===== src/rtl/seq_multiplier.sv =====
// seq_multiplier
//   Iterative shift-add multiplier for the ALU multiplier path. The block forms one
//   partial product per cycle and accumulates it, so an operation takes WIDTH cycles.
//   Signed operands are converted to magnitudes at capture time. The sign of the
//   result is then applied once, when the operation completes.
//
// Parameters
//   WIDTH  operand width in bits (>= 2); the product is 2*WIDTH bits wide
//   CNT_W  iteration counter width; 2**CNT_W must be greater than WIDTH
//
// Ports
//   clk        system clock; all state changes on the rising edge
//   rst_n      synchronous active-low reset
//   start      request to sample a, b and is_signed; accepted only while not busy
//   is_signed  1 = two's complement operands, 0 = unsigned operands
//   a          multiplicand
//   b          multiplier
//   busy       high while an operation is in progress
//   done       one-cycle pulse when product holds a new result
//   product    result; held stable until the next completion
module seq_multiplier #(
  parameter int WIDTH = 32,
  parameter int CNT_W = 6
) (
  input  logic               clk,
  input  logic               rst_n,
  input  logic               start,
  input  logic               is_signed,
  input  logic [WIDTH-1:0]   a,
  input  logic [WIDTH-1:0]   b,
  output logic               busy,
  output logic               done,
  output logic [2*WIDTH-1:0] product
);

  typedef enum logic {IDLE, RUN} state_t;

  localparam logic [CNT_W-1:0] LAST_CNT = CNT_W'(WIDTH - 1);

  state_t             state, state_next;
  logic [WIDTH-1:0]   mcand, mcand_next;
  logic [WIDTH-1:0]   hi, hi_next;
  logic [WIDTH-1:0]   lo, lo_next;
  logic [CNT_W-1:0]   cnt, cnt_next;
  logic               neg, neg_next;
  logic               busy_next, done_next;
  logic [2*WIDTH-1:0] product_next;

  logic [WIDTH-1:0]   a_mag, b_mag, pp;
  logic [WIDTH:0]     sum;
  logic [2*WIDTH-1:0] acc;

  // Negating the most negative value wraps back to itself. Read as unsigned, that is
  // exactly its magnitude, so no extra bit is needed.
  assign a_mag = a[WIDTH-1] ? -a : a;
  assign b_mag = b[WIDTH-1] ? -b : b;

  // One shift-add step. The carry out of the add becomes the new top bit of hi.
  // The multiplier bit that was just consumed drops off the bottom of lo.
  assign pp  = mcand & {WIDTH{lo[0]}};
  assign sum = {1'b0, hi} + {1'b0, pp};
  assign acc = {sum, lo[WIDTH-1:1]};

  always_ff @(posedge clk) begin
    if (!rst_n) begin
      state   <= IDLE;
      mcand   <= '0;
      hi      <= '0;
      lo      <= '0;
      cnt     <= '0;
      neg     <= 1'b0;
      busy    <= 1'b0;
      done    <= 1'b0;
      product <= '0;
    end else begin
      state   <= state_next;
      mcand   <= mcand_next;
      hi      <= hi_next;
      lo      <= lo_next;
      cnt     <= cnt_next;
      neg     <= neg_next;
      busy    <= busy_next;
      done    <= done_next;
      product <= product_next;
    end
  end

  always_comb begin
    state_next   = state;
    mcand_next   = mcand;
    hi_next      = hi;
    lo_next      = lo;
    cnt_next     = cnt;
    neg_next     = neg;
    busy_next    = busy;
    done_next    = 1'b0;
    product_next = product;

    unique case (state)
      IDLE: begin
        if (start) begin
          mcand_next = is_signed ? a_mag : a;
          lo_next    = is_signed ? b_mag : b;
          neg_next   = is_signed & (a[WIDTH-1] ^ b[WIDTH-1]);
          hi_next    = '0;
          cnt_next   = '0;
          busy_next  = 1'b1;
          state_next = RUN;
        end
      end
      RUN: begin
        hi_next  = acc[2*WIDTH-1:WIDTH];
        lo_next  = acc[WIDTH-1:0];
        cnt_next = cnt + CNT_W'(1);
        if (cnt == LAST_CNT) begin
          // Negating a zero magnitude gives zero, so neg needs no special case here.
          product_next = neg ? -acc : acc;
          done_next    = 1'b1;
          busy_next    = 1'b0;
          state_next   = IDLE;
        end
      end
      default: state_next = IDLE;
    endcase
  end

endmodule


===== config.mk =====
export PLATFORM = asap7
export DESIGN_NAME = seq_multiplier
export DESIGN_NICKNAME = d
export VERILOG_FILES = /design/src/rtl/seq_multiplier.sv
export SDC_FILE = /design/constraint.sdc
export NUM_CORES = 1
export LEC_CHECK = 0
export BUFFER_PORTS_ARGS = -buffer_cell BUFx2_ASAP7_75t_R
export CAP_MARGIN = 20
export CORE_UTILIZATION = 47
export CORNER = BC
export DETAILED_ROUTE_END_ITERATION = 10
export PLACE_DENSITY = 0.77
export SLEW_MARGIN = 15
export SYNTH_ARGS = -nofsm -noshare
export SYNTH_HDL_FRONTEND = slang
export SYNTH_SLANG_ARGS = --single-unit

===== constraint.sdc =====
# times in ps, capacitances in fF
create_clock -name clk -period 640 [get_ports clk]
set_input_delay 64 -clock clk [delete_from_list [all_inputs] [get_ports clk]]
set_output_delay 64 -clock clk [all_outputs]
set_load 5 [all_outputs]

==> results of run 1 <==
==> final cells by class <==
class / count / area, µm² / share of cell area [%]
Clock buffer: 18 / 3.60 / 1.65
Multi-Input combinational cell: 1260 / 139 / 63.8
Timing Repair Buffer: 143 / 11.3 / 5.19
Tap cell: 154 / 4.49 / 2.06
Clock inverter: 14 / 3.27 / 1.50
Sequential cell: 170 / 49.6 / 22.8
Inverter: 147 / 6.44 / 2.96
==> through the flow <==
step / util (%) / cells / setup slack, ps / power (W)
2_1_floorplan: - / 1717 / 114 / 0.000661
3_3_place_gp: 48.4 / 1870 / 160 / 0.000687
3_5_place_dp: 48.5 / 1872 / 158 / 0.000691
4_1_cts: 50.1 / 1904 / 162 / 0.00107
5_1_grt: 50.2 / 1906 / 148 / 0.00109
6_report: 50.2 / 1906 / 163 / 0.00107
==> critical path: cells and delay by family (launching register included) <==
family | cells | cell delay (ps)
compound gates | 8 | 197
fa+ha+maj | 1 | 28
simple gates | 4 | 141
buf+inv | 1 | 13
flops | 1 | 85
==> where the power goes <==
group | total, W | switching [W] | internal (W)
clock network | 0.000389 | 0.000204 | 0.000184
logic | 0.000225 | 0.000107 | 0.000119
registers | 0.000456 | 0.0000376 | 0.000418
total | 0.00107 | 0.000348 | 0.000722
==> final timing paths <==
kind,startpoint,to,slack [ps],cells after the start
setup / recovery,lo[0]$_SDFFE_PN0P_,product[61]$_SDFFE_PN0P_,163,14
hold / removal,a[0],mcand[0]$_SDFFE_PN0P_,23,2
setup reg to reg,lo[0]$_SDFFE_PN0P_,product[61]$_SDFFE_PN0P_,163,14
hold reg to reg,product[24]$_SDFFE_PN0P_,product[24]$_SDFFE_PN0P_,36,1
==> state kept, by name, indices dropped and copies added, names as in the netlist <==
register / flops
lo: 32
hi: 32
cnt: 6
busy: 1
done: 1
product: 64
mcand: 32
neg: 1
state: 1
==> kinds of logic (layout without fill, tap and decap cells) <==
logic type,after synthesis,count (layout)
simple gates,608,608
compound gates,478,478
buf+inv,287,322
flops,170,170
xor+xnor,165,165
fa+ha+maj,9,9
==> routing by layer <==
layer,vias up,GRT usage (%),wire (µm)
M1,6119,-,-
M2,8770,27.9,1900
M3,1164,18.6,2070
M4,121,2.46,583
M5,7,2.82,148
M6,0,0,6
M7,-,0,0
==> placed cells by master, fill, tap and decap left out, types with 31 or more instances in the layout <==
| cell | count |
|---|---|
| XOR2x2 | 38 |
| OR4x1 | 37 |
| INVx1 | 146 |
| AOI21x1 | 38 |
| BUFx2 | 133 |
| AO21x1 | 90 |
| DFFHQNx1 | 167 |
| XNOR2x2 | 127 |
| OAI21x1 | 41 |
| AND3x1 | 83 |
| AND2x2 | 55 |
| OA211x2 | 63 |
| AO22x1 | 31 |
| OR5x1 | 34 |
| NOR2x1 | 79 |
| OA21x2 | 142 |
| OR3x1 | 136 |
| NAND2x1 | 68 |
| OR2x2 | 62 |
==> impl_results.md, run 1 <==
* Final Critical Period at 477 ps
* Drc violations at 0
* RSZ-0062 raised after global routing: no
* Layout Skew at 7.29 ps
* CP endpoint kind: register
* Slew @ Worst Pin at 186 ps
* Netlist cell types at 38
* Most numerous cell in the Yosys netlist: DFFHQNx1
* Routed WL at 4710 µm
* Longest Clk Path Bufs at 2
* Vias in the first global route at 13900
* Share of the synthesized area in the top cell type at 24.2%
* Fmax at 2.10 GHz
* Ys async rst share at 0%
* Cts bufs inserted at 17
* Placer Congestion at 0.636
* Most common library cells after synthesis: DFFHQNx1 (170), INVx1 (147), OA21x2 (142), BUFx2 (140), OR3x1 (136)
* Worst slew margin at 41.7%
* Synth Area per Inst at 0.119 µm²
* First-pass GRT wire length at 7240 µm
* Root buffer cell: BUFx4
* Non-Filler Cell Area, Final at 218 µm²
* Slowest CP cell: DFFHQNx3
* Worst min path class: primary input to register
* Initial Util at 47.3%
* Critical Path Start Type: register
* DR pass1 iterations at 4
* Yosys warns at 1
* Post-cts sizing count at 0
* Drt wl/cell at 2.47 µm
* Die height at 22.9 µm
* Number of fill cells in the layout at 2186
* Seq cells post-synth at 170
* Vias at 16200
* Peak supply drop at 2.46 mV
* Syn_nets at 1786
* # IOs at 134
* Area leader, netlist: DFFHQNx1
* Critical path peak fanout at 47
* Netlist Area Pre-Place at 205 µm²
* Max-Cap Viols at 0
* Critical path required time at 700 ps
* Sequential share of the synthesized area at 24.2%
* Largest cells by area after synthesis: DFFHQNx1 (24%), XNOR2x2 (9.9%), OA21x2 (7.1%)
* H-Tree Depth at 4
* Leakage at 152 nW
* Final slew viol count at 0
* Post-route antenna net violation count at 0
* Share of cells above drive strength 1 at 40.5%
* Largest family of logic cells by synthesized area: simple AND/OR/NAND/NOR gates
* Rows at 77
* Period Utilization, post-route at 74.5%
* XOR/XNOR share of the synthesized area at 12.9%
* Hold_buf cts at 0
* Endpoints failing setup at 0
* Inserted Diodes at 0
* Clock sink count at 170
* Worst path arrival time at 537 ps
* Pwr/cell area at 4910 nW/µm²
* Core box area at 433 µm²
* Placed Area at 210 µm²
* Grt total ovfl at 0
* Most used cell, CP: OR3x1
* Hpwl dp at 3550 µm
* Setup TNS at 0 ps
* Via-to-Cell Ratio at 8.49
* Gr usage total at 10.5%
* Largest net degree at the start of global routing at 88
* Gate count after technology mapping at 1717
* Cell Chain, Critical Path: OR3x1 -> INVx1 -> FAx1 -> AO21x1 -> AO221x1 -> AO32x1 -> AO22x1 -> OA211x2 -> OR3x1 -> AOI22x1 -> AND4x1 -> AND5x1 -> OA21x2 -> OA31x2
* Clk Latency, worst-skew pair at 69 ps
* Die width at 22.9 µm
* Setup bufs post-CTS at 0
* Starting DRT DRC Count at 488
* Status: completed
* Compound-gate portion of the synthesized area at 26.7%
* Post-synthesis adder-cell area fraction at 0.611%
* Ys flop type: DFFHQNx1
* Final Hold Fails at 0
* Die Area at 524 µm²
* Critical path type: register to register
* CTS clk-pin slew, worst paths at 18 ps
* CP max stage delay at 85 ps
* Area growth, synth to finish at 6.13%
* CTS tree: done
* Final hold slack at 22.7 ps
* # nets final at 1808
* Port Buf Inserts at 133
* Simple-gate share of the synthesized area at 27.5%
No activity file was read; power rests on OpenSTA's default activity.
==> run 2: changes to the inputs <==
Settings changed: PLACE_DENSITY 0.77 to 0.8.
Clock period 640 ps to 430 ps, I/O delays scaled along.
==> run 2 against run 1 <==
  * Fmax rose by 13%
  * Non-clock buffer count rose by 79
  * Flip-flop and latch count did not move
  * Largest cell class unchanged
==> impl_results.md, run 2 (same netlist as run 1, synthesis figures left out) <==
* Status: completed
* Commonest cells after routing, fill and taps aside: DFFHQNx1 (167), INVx1 (146), OA21x2 (142)
* Reg2reg path depth at 12
* Final Critical Period at 422 ps
* Worst R2R Setup Slack at 8 ps
* Critical path required time at 489 ps
* CP max stage delay at 49 ps
* Largest net degree at the start of global routing at 84
* RR Startpoint: lo[0]$_SDFFE_PN0P_
* Period Utilization, post-route at 98.2%
* First-pass GRT wire length at 7310 µm
* Area growth, synth to finish at 9.74%
* H-Tree Depth at 4
* RSZ-0062 raised after global routing: no
* # nets final at 1887
* Reg2reg end: product[61]$_SDFFE_PN0P_
* M2 wire length at 1920 µm
* Max reg flops at 64
* CTS tree: done
* Die height at 22.9 µm
* Clk Latency, worst-skew pair at 67 ps
* Hold path startpoint: a[27]
* Leakage at 163 nW
* Core box area at 433 µm²
* CP endpoint kind: register
* Die Area at 524 µm²
* Initial Util at 47.3%
* Max-Cap Viols at 0
* Critical Path Start Type: register
* # IOs at 134
* CTS clk-pin slew, worst paths at 15 ps
* Core Util, Final at 51.9%
* Root buffer cell: BUFx4
* Pwr/cell area at 7150 nW/µm²
* Longest Clk Path Bufs at 2
* Starting DRT DRC Count at 443
* Setup bufs post-CTS at 0
* Gr usage total at 10.6%
* Top delay family on crit path: simple AND/OR/NAND/NOR gates
* Grt total ovfl at 0
* Share of cells above drive strength 1 at 43.5%
* Inserted Diodes at 0
* Hold EP: mcand[27]$_SDFFE_PN0P_
* Layout Skew at 5.92 ps
* Slew @ Worst Pin at 239 ps
* Peak supply drop at 3.30 mV
* Via-to-Cell Ratio at 8.18
* Slowest CP cell: DFFHQNx3
* Vias at 16200
* DR pass1 iterations at 5
* Biggest register: product
* Commonest non-fill, non-tap cell in the layout: DFFHQNx1
* Cts bufs inserted at 17
* Worst path arrival time at 481 ps
* Tot Pwr at 0.00161 W
* Post-cts sizing count at 0
* Worst min path class: primary input to register
* Drc violations at 0
* Critical path type: register to register
* Worst slew margin at 25.4%
* Placer Congestion at 0.592
* Hold path depth at 3
* Final Hold Fails at 0
* Fmax at 2.37 GHz
* Endpoints failing setup at 0
* Drt wl/cell at 2.36 µm
* Routed WL at 4680 µm
* Clock sink count at 170
* Buf/Inv on CP at 2
* Port Buf Inserts at 133
* Die width at 22.9 µm
* Vias in the first global route at 14300
* Final slew viol count at 0
* Cell Chain, Critical Path: BUFx3 -> BUFx6f -> OR5x1 -> OA211x2 -> OR4x1 -> OA221x2 -> NAND2x1 -> XNOR2x2 -> AND4x1 -> AND5x1 -> OA21x2 -> OA31x2
* Critical path peak fanout at 83
* WL M4 at 515 µm
* Routed length on M3 at 2120 µm
* Post-route antenna net violation count at 0
* Rows at 77
* Hold_buf cts at 2
* Hpwl dp at 3610 µm
## run 2: cell types whose count changed in the layout (fill, tap and decap cells not counted), moves of 3 or more
cell	previous run	this run
BUFx6f	2	6
CKINVDCx10	3	0
AND5x2	0	4
AND5x1	13	9
BUFx3	5	81
## run 2: tightest hold or removal path, stage by stage
cell and delay, ps:
BUFx2 14, XNOR2x2 18, AOI21x1 6
## run 2: per-layer routing
metal | share of wire, % | track usage (%)
M2 | 41 | 27.5
M3 | 45 | 19.5
M4 | 11 | 2.46
M5 | 2.6 | 2.39
M6 | 0.13 | 0
M7 | 0 | 0
## run 2: final cells by class
class / count / area (µm²)
Sequential cell: 170 / 49.6
Fill cell: 2119 / 208
Timing Repair Buffer: 222 / 17.8
Clock buffer: 21 / 4.27
Inverter: 147 / 6.44
Multi-Input combinational cell: 1260 / 140
Clock inverter: 11 / 2.57
Tap cell: 154 / 4.49
## run 2: worst max path at each step
stage | from | endpoint | slack, ps | cells past startpoint
floorplan | lo[0]$_SDFFE_PN0P_ | product[61]$_SDFFE_PN0P_ | -20 | 19
global placement | b[3] | lo[31]$_SDFFE_PN0P_ | 17 | 12
detailed placement | b[3] | lo[31]$_SDFFE_PN0P_ | 13 | 12
CTS | lo[0]$_SDFFE_PN0P_ | product[61]$_SDFFE_PN0P_ | 28 | 14
global route | lo[0]$_SDFFE_PN0P_ | product[63]$_SDFFE_PN0P_ | 2 | 12
finish | lo[0]$_SDFFE_PN0P_ | product[61]$_SDFFE_PN0P_ | 8 | 12
## run 2: where the power goes
part           switching [W]  total [W]  internal [W]
Sequential         0.0000447   0.000668      0.000623
Combinational       0.000173   0.000360      0.000187
Clock               0.000277   0.000581      0.000304
## run 2: stage by stage
stage / hold slack, ps / setup slack, ps / setup TNS (ps) / cells / instance area, µm²
5_1_grt: 0.608 / 2.15 / 0 / 1985 / 225
2_1_floorplan: 34.4 / -19.9 / -98.1 / 1717 / 207
3_5_place_dp: 36.9 / 13.2 / 0 / 1951 / 218
3_3_place_gp: 37.0 / 16.7 / 0 / 1951 / 218
4_1_cts: 1.21 / 27.7 / 0 / 1985 / 225
6_report: 4.95 / 7.61 / 0 / 1985 / 225
==> run 3: changes to the inputs <==
Clock period 430 ps to 375 ps, I/O delays scaled along.
==> run 3 against run 2 <==
  * The flow now finishes with violations (setup timing)
  * Clock-buffer cell count shrank 3
  * Sequential power grew 13%
  * Worst setup slack worse by 28 ps
  * Non-clock buffer count grew 108
  * Design area up 5.2%
  * Register-to-register slack got worse by 28 ps
  * Combinational power increased by 27%
  * Power grew 16%
  * Clock power grew 13%
  * Sequential share of layout area decreased by 1.1 points
  * Flip-flop and latch count unchanged
  * Routed wire length up 5.1%
  * Largest power group unchanged
==> impl_results.md, run 3 (same netlist as run 1, synthesis figures left out) <==
* Final Hold Fails at 0
* Starting DRT DRC Count at 405
* Layout Skew at 6.25 ps
* Vias at 16900
* Cell Chain, Critical Path: OR3x1 -> INVx1 -> FAx1 -> AO21x1 -> AO221x1 -> AO32x1 -> AO22x2 -> OA211x2 -> OR3x1 -> AOI22x1 -> AND4x2 -> AND5x1 -> OA21x2 -> OA31x2
* Clock sink count at 170
* First-pass GRT wire length at 7540 µm
* Commonest non-fill, non-tap cell in the layout: BUFx3
* Fmax at 2.53 GHz
* Worst R2R Setup Slack at -20 ps
* Clk Latency, worst-skew pair at 69 ps
* Max-Cap Viols at 0
* Largest net degree at the start of global routing at 73
* Vias in the first global route at 14600
* Critical Path Start Type: register
* Most used cell, CP: OR3x1
* Share of cells above drive strength 1 at 47.2%
* Tot Pwr at 0.00187 W
* Root buffer cell: BUFx4
* CP endpoint kind: register
* Failing checks: setup timing
* Grt total ovfl at 0
* Worst slew margin at 44.1%
* Port Buf Inserts at 133
* Critical path required time at 433 ps
* CTS tree: done
* Critical path peak fanout at 5
* Inserted Diodes at 0
* DR pass1 iterations at 4
* Die width at 22.9 µm
* Slew @ Worst Pin at 179 ps
* # IOs at 134
* # nets final at 1995
* Final Critical Period at 395 ps
* Drt wl/cell at 2.35 µm
* Gr usage total at 11.0%
* Placed cell count at 2049
* Period Utilization, post-route at 105%
* H-Tree Depth at 4
* Placer Congestion at 0.597
* Cts bufs inserted at 17
* Placed Area at 227 µm²
* Longest Clk Path Bufs at 2
* CTS clk-pin slew, worst paths at 18 ps
* Via-to-Cell Ratio at 8.06
* Rows at 77
* Area growth, synth to finish at 15.5%
* RSZ-0062 raised after global routing: yes
* Max reg flops at 64
* Critical path type: register to register
* Drc violations at 0
* Buf/Inv on CP at 1
* Final slew viol count at 0
* Finished Layout Cells at 2093
* Initial Util at 47.3%
* Pwr/cell area at 7890 nW/µm²
* Final hold slack at 2.50 ps
* Top delay family on crit path: compound AO/OA/AOI/OAI gates
* Die height at 22.9 µm
* Post-route antenna net violation count at 0
* Core box area at 433 µm²
* Leakage at 179 nW
* Die Area at 524 µm²
* Worst path arrival time at 453 ps
* Endpoints failing setup at 15
* Slowest CP cell: DFFHQNx3
* Worst min path class: primary input to register
* Hpwl dp at 3840 µm
* Commonest cells after routing, fill and taps aside: BUFx3 (179), DFFHQNx1 (167), INVx1 (146)
* Routed WL at 4910 µm
* Peak supply drop at 4.96 mV
* Biggest register: product
* CP max stage delay at 49 ps
* Non-Filler Cell Area, Final at 237 µm²
* Status: complete, but fails checks
* Final Worst Setup Slack at -20.1 ps
## run 3: through the flow
stage               util [%]  setup TNS, ps  worst slack, ps
floorplan                  -          -1071            -74.9
global placement        52.4           -237            -22.2
detailed placement      52.4           -286            -24.8
CTS                     54.5           -129            -14.2
global route            54.7           -291            -26.6
finish                  54.7           -203            -20.1
## run 3: final cells by class
class / instances / area [µm²]
inverter: 147 / 6.44
multi-input combinational: 1260 / 141
clock buffer: 18 / 3.60
sequential: 170 / 49.6
clock inverter: 14 / 4.26
timing repair buffer: 330 / 28.0
tap: 154 / 4.49
fill: 2090 / 196
## run 3: final timing paths
kind	startpoint	to	cells after the start
worst max-delay path	lo[0]$_SDFFE_PN0P_	product[61]$_SDFFE_PN0P_	14
worst min-delay path	rst_n	cnt[0]$_SDFFE_PN0P_	2
worst max register to register	lo[0]$_SDFFE_PN0P_	product[61]$_SDFFE_PN0P_	14
worst min register to register	product[24]$_SDFFE_PN0P_	product[24]$_SDFFE_PN0P_	1
## run 3: repair_timing
action / 4_1_cts / 5_1_grt
endpoints found under the hold margin: 5 / 1
hold buffers: 5 / 1
gates cloned: 1 / 0
pin swaps: 15 / 5
resized for setup: 12 / 7
setup buffers: 3 / 2
endpoints found under the setup margin: 17 / 18
## run 3: report_power, final
part / total (W) / internal (W) / switching (W) / leakage (nW)
Combinational: 0.000458 / 0.000239 / 0.000218 / 146
Clock: 0.000656 / 0.000313 / 0.000343 / 5.08
Sequential: 0.000755 / 0.000714 / 0.0000406 / 28.0
Total: 0.00187 / 0.00127 / 0.000602 / 179
## run 3: layer usage
| metal | GRT usage, % | wire, µm |
|---|---|---|
| M2 | 28.6 | 1950 |
| M3 | 20.1 | 2200 |
| M4 | 3.32 | 655 |
| M5 | 2.11 | 104 |
| M6 | 0 | 0 |
| M7 | 0 | 0 |
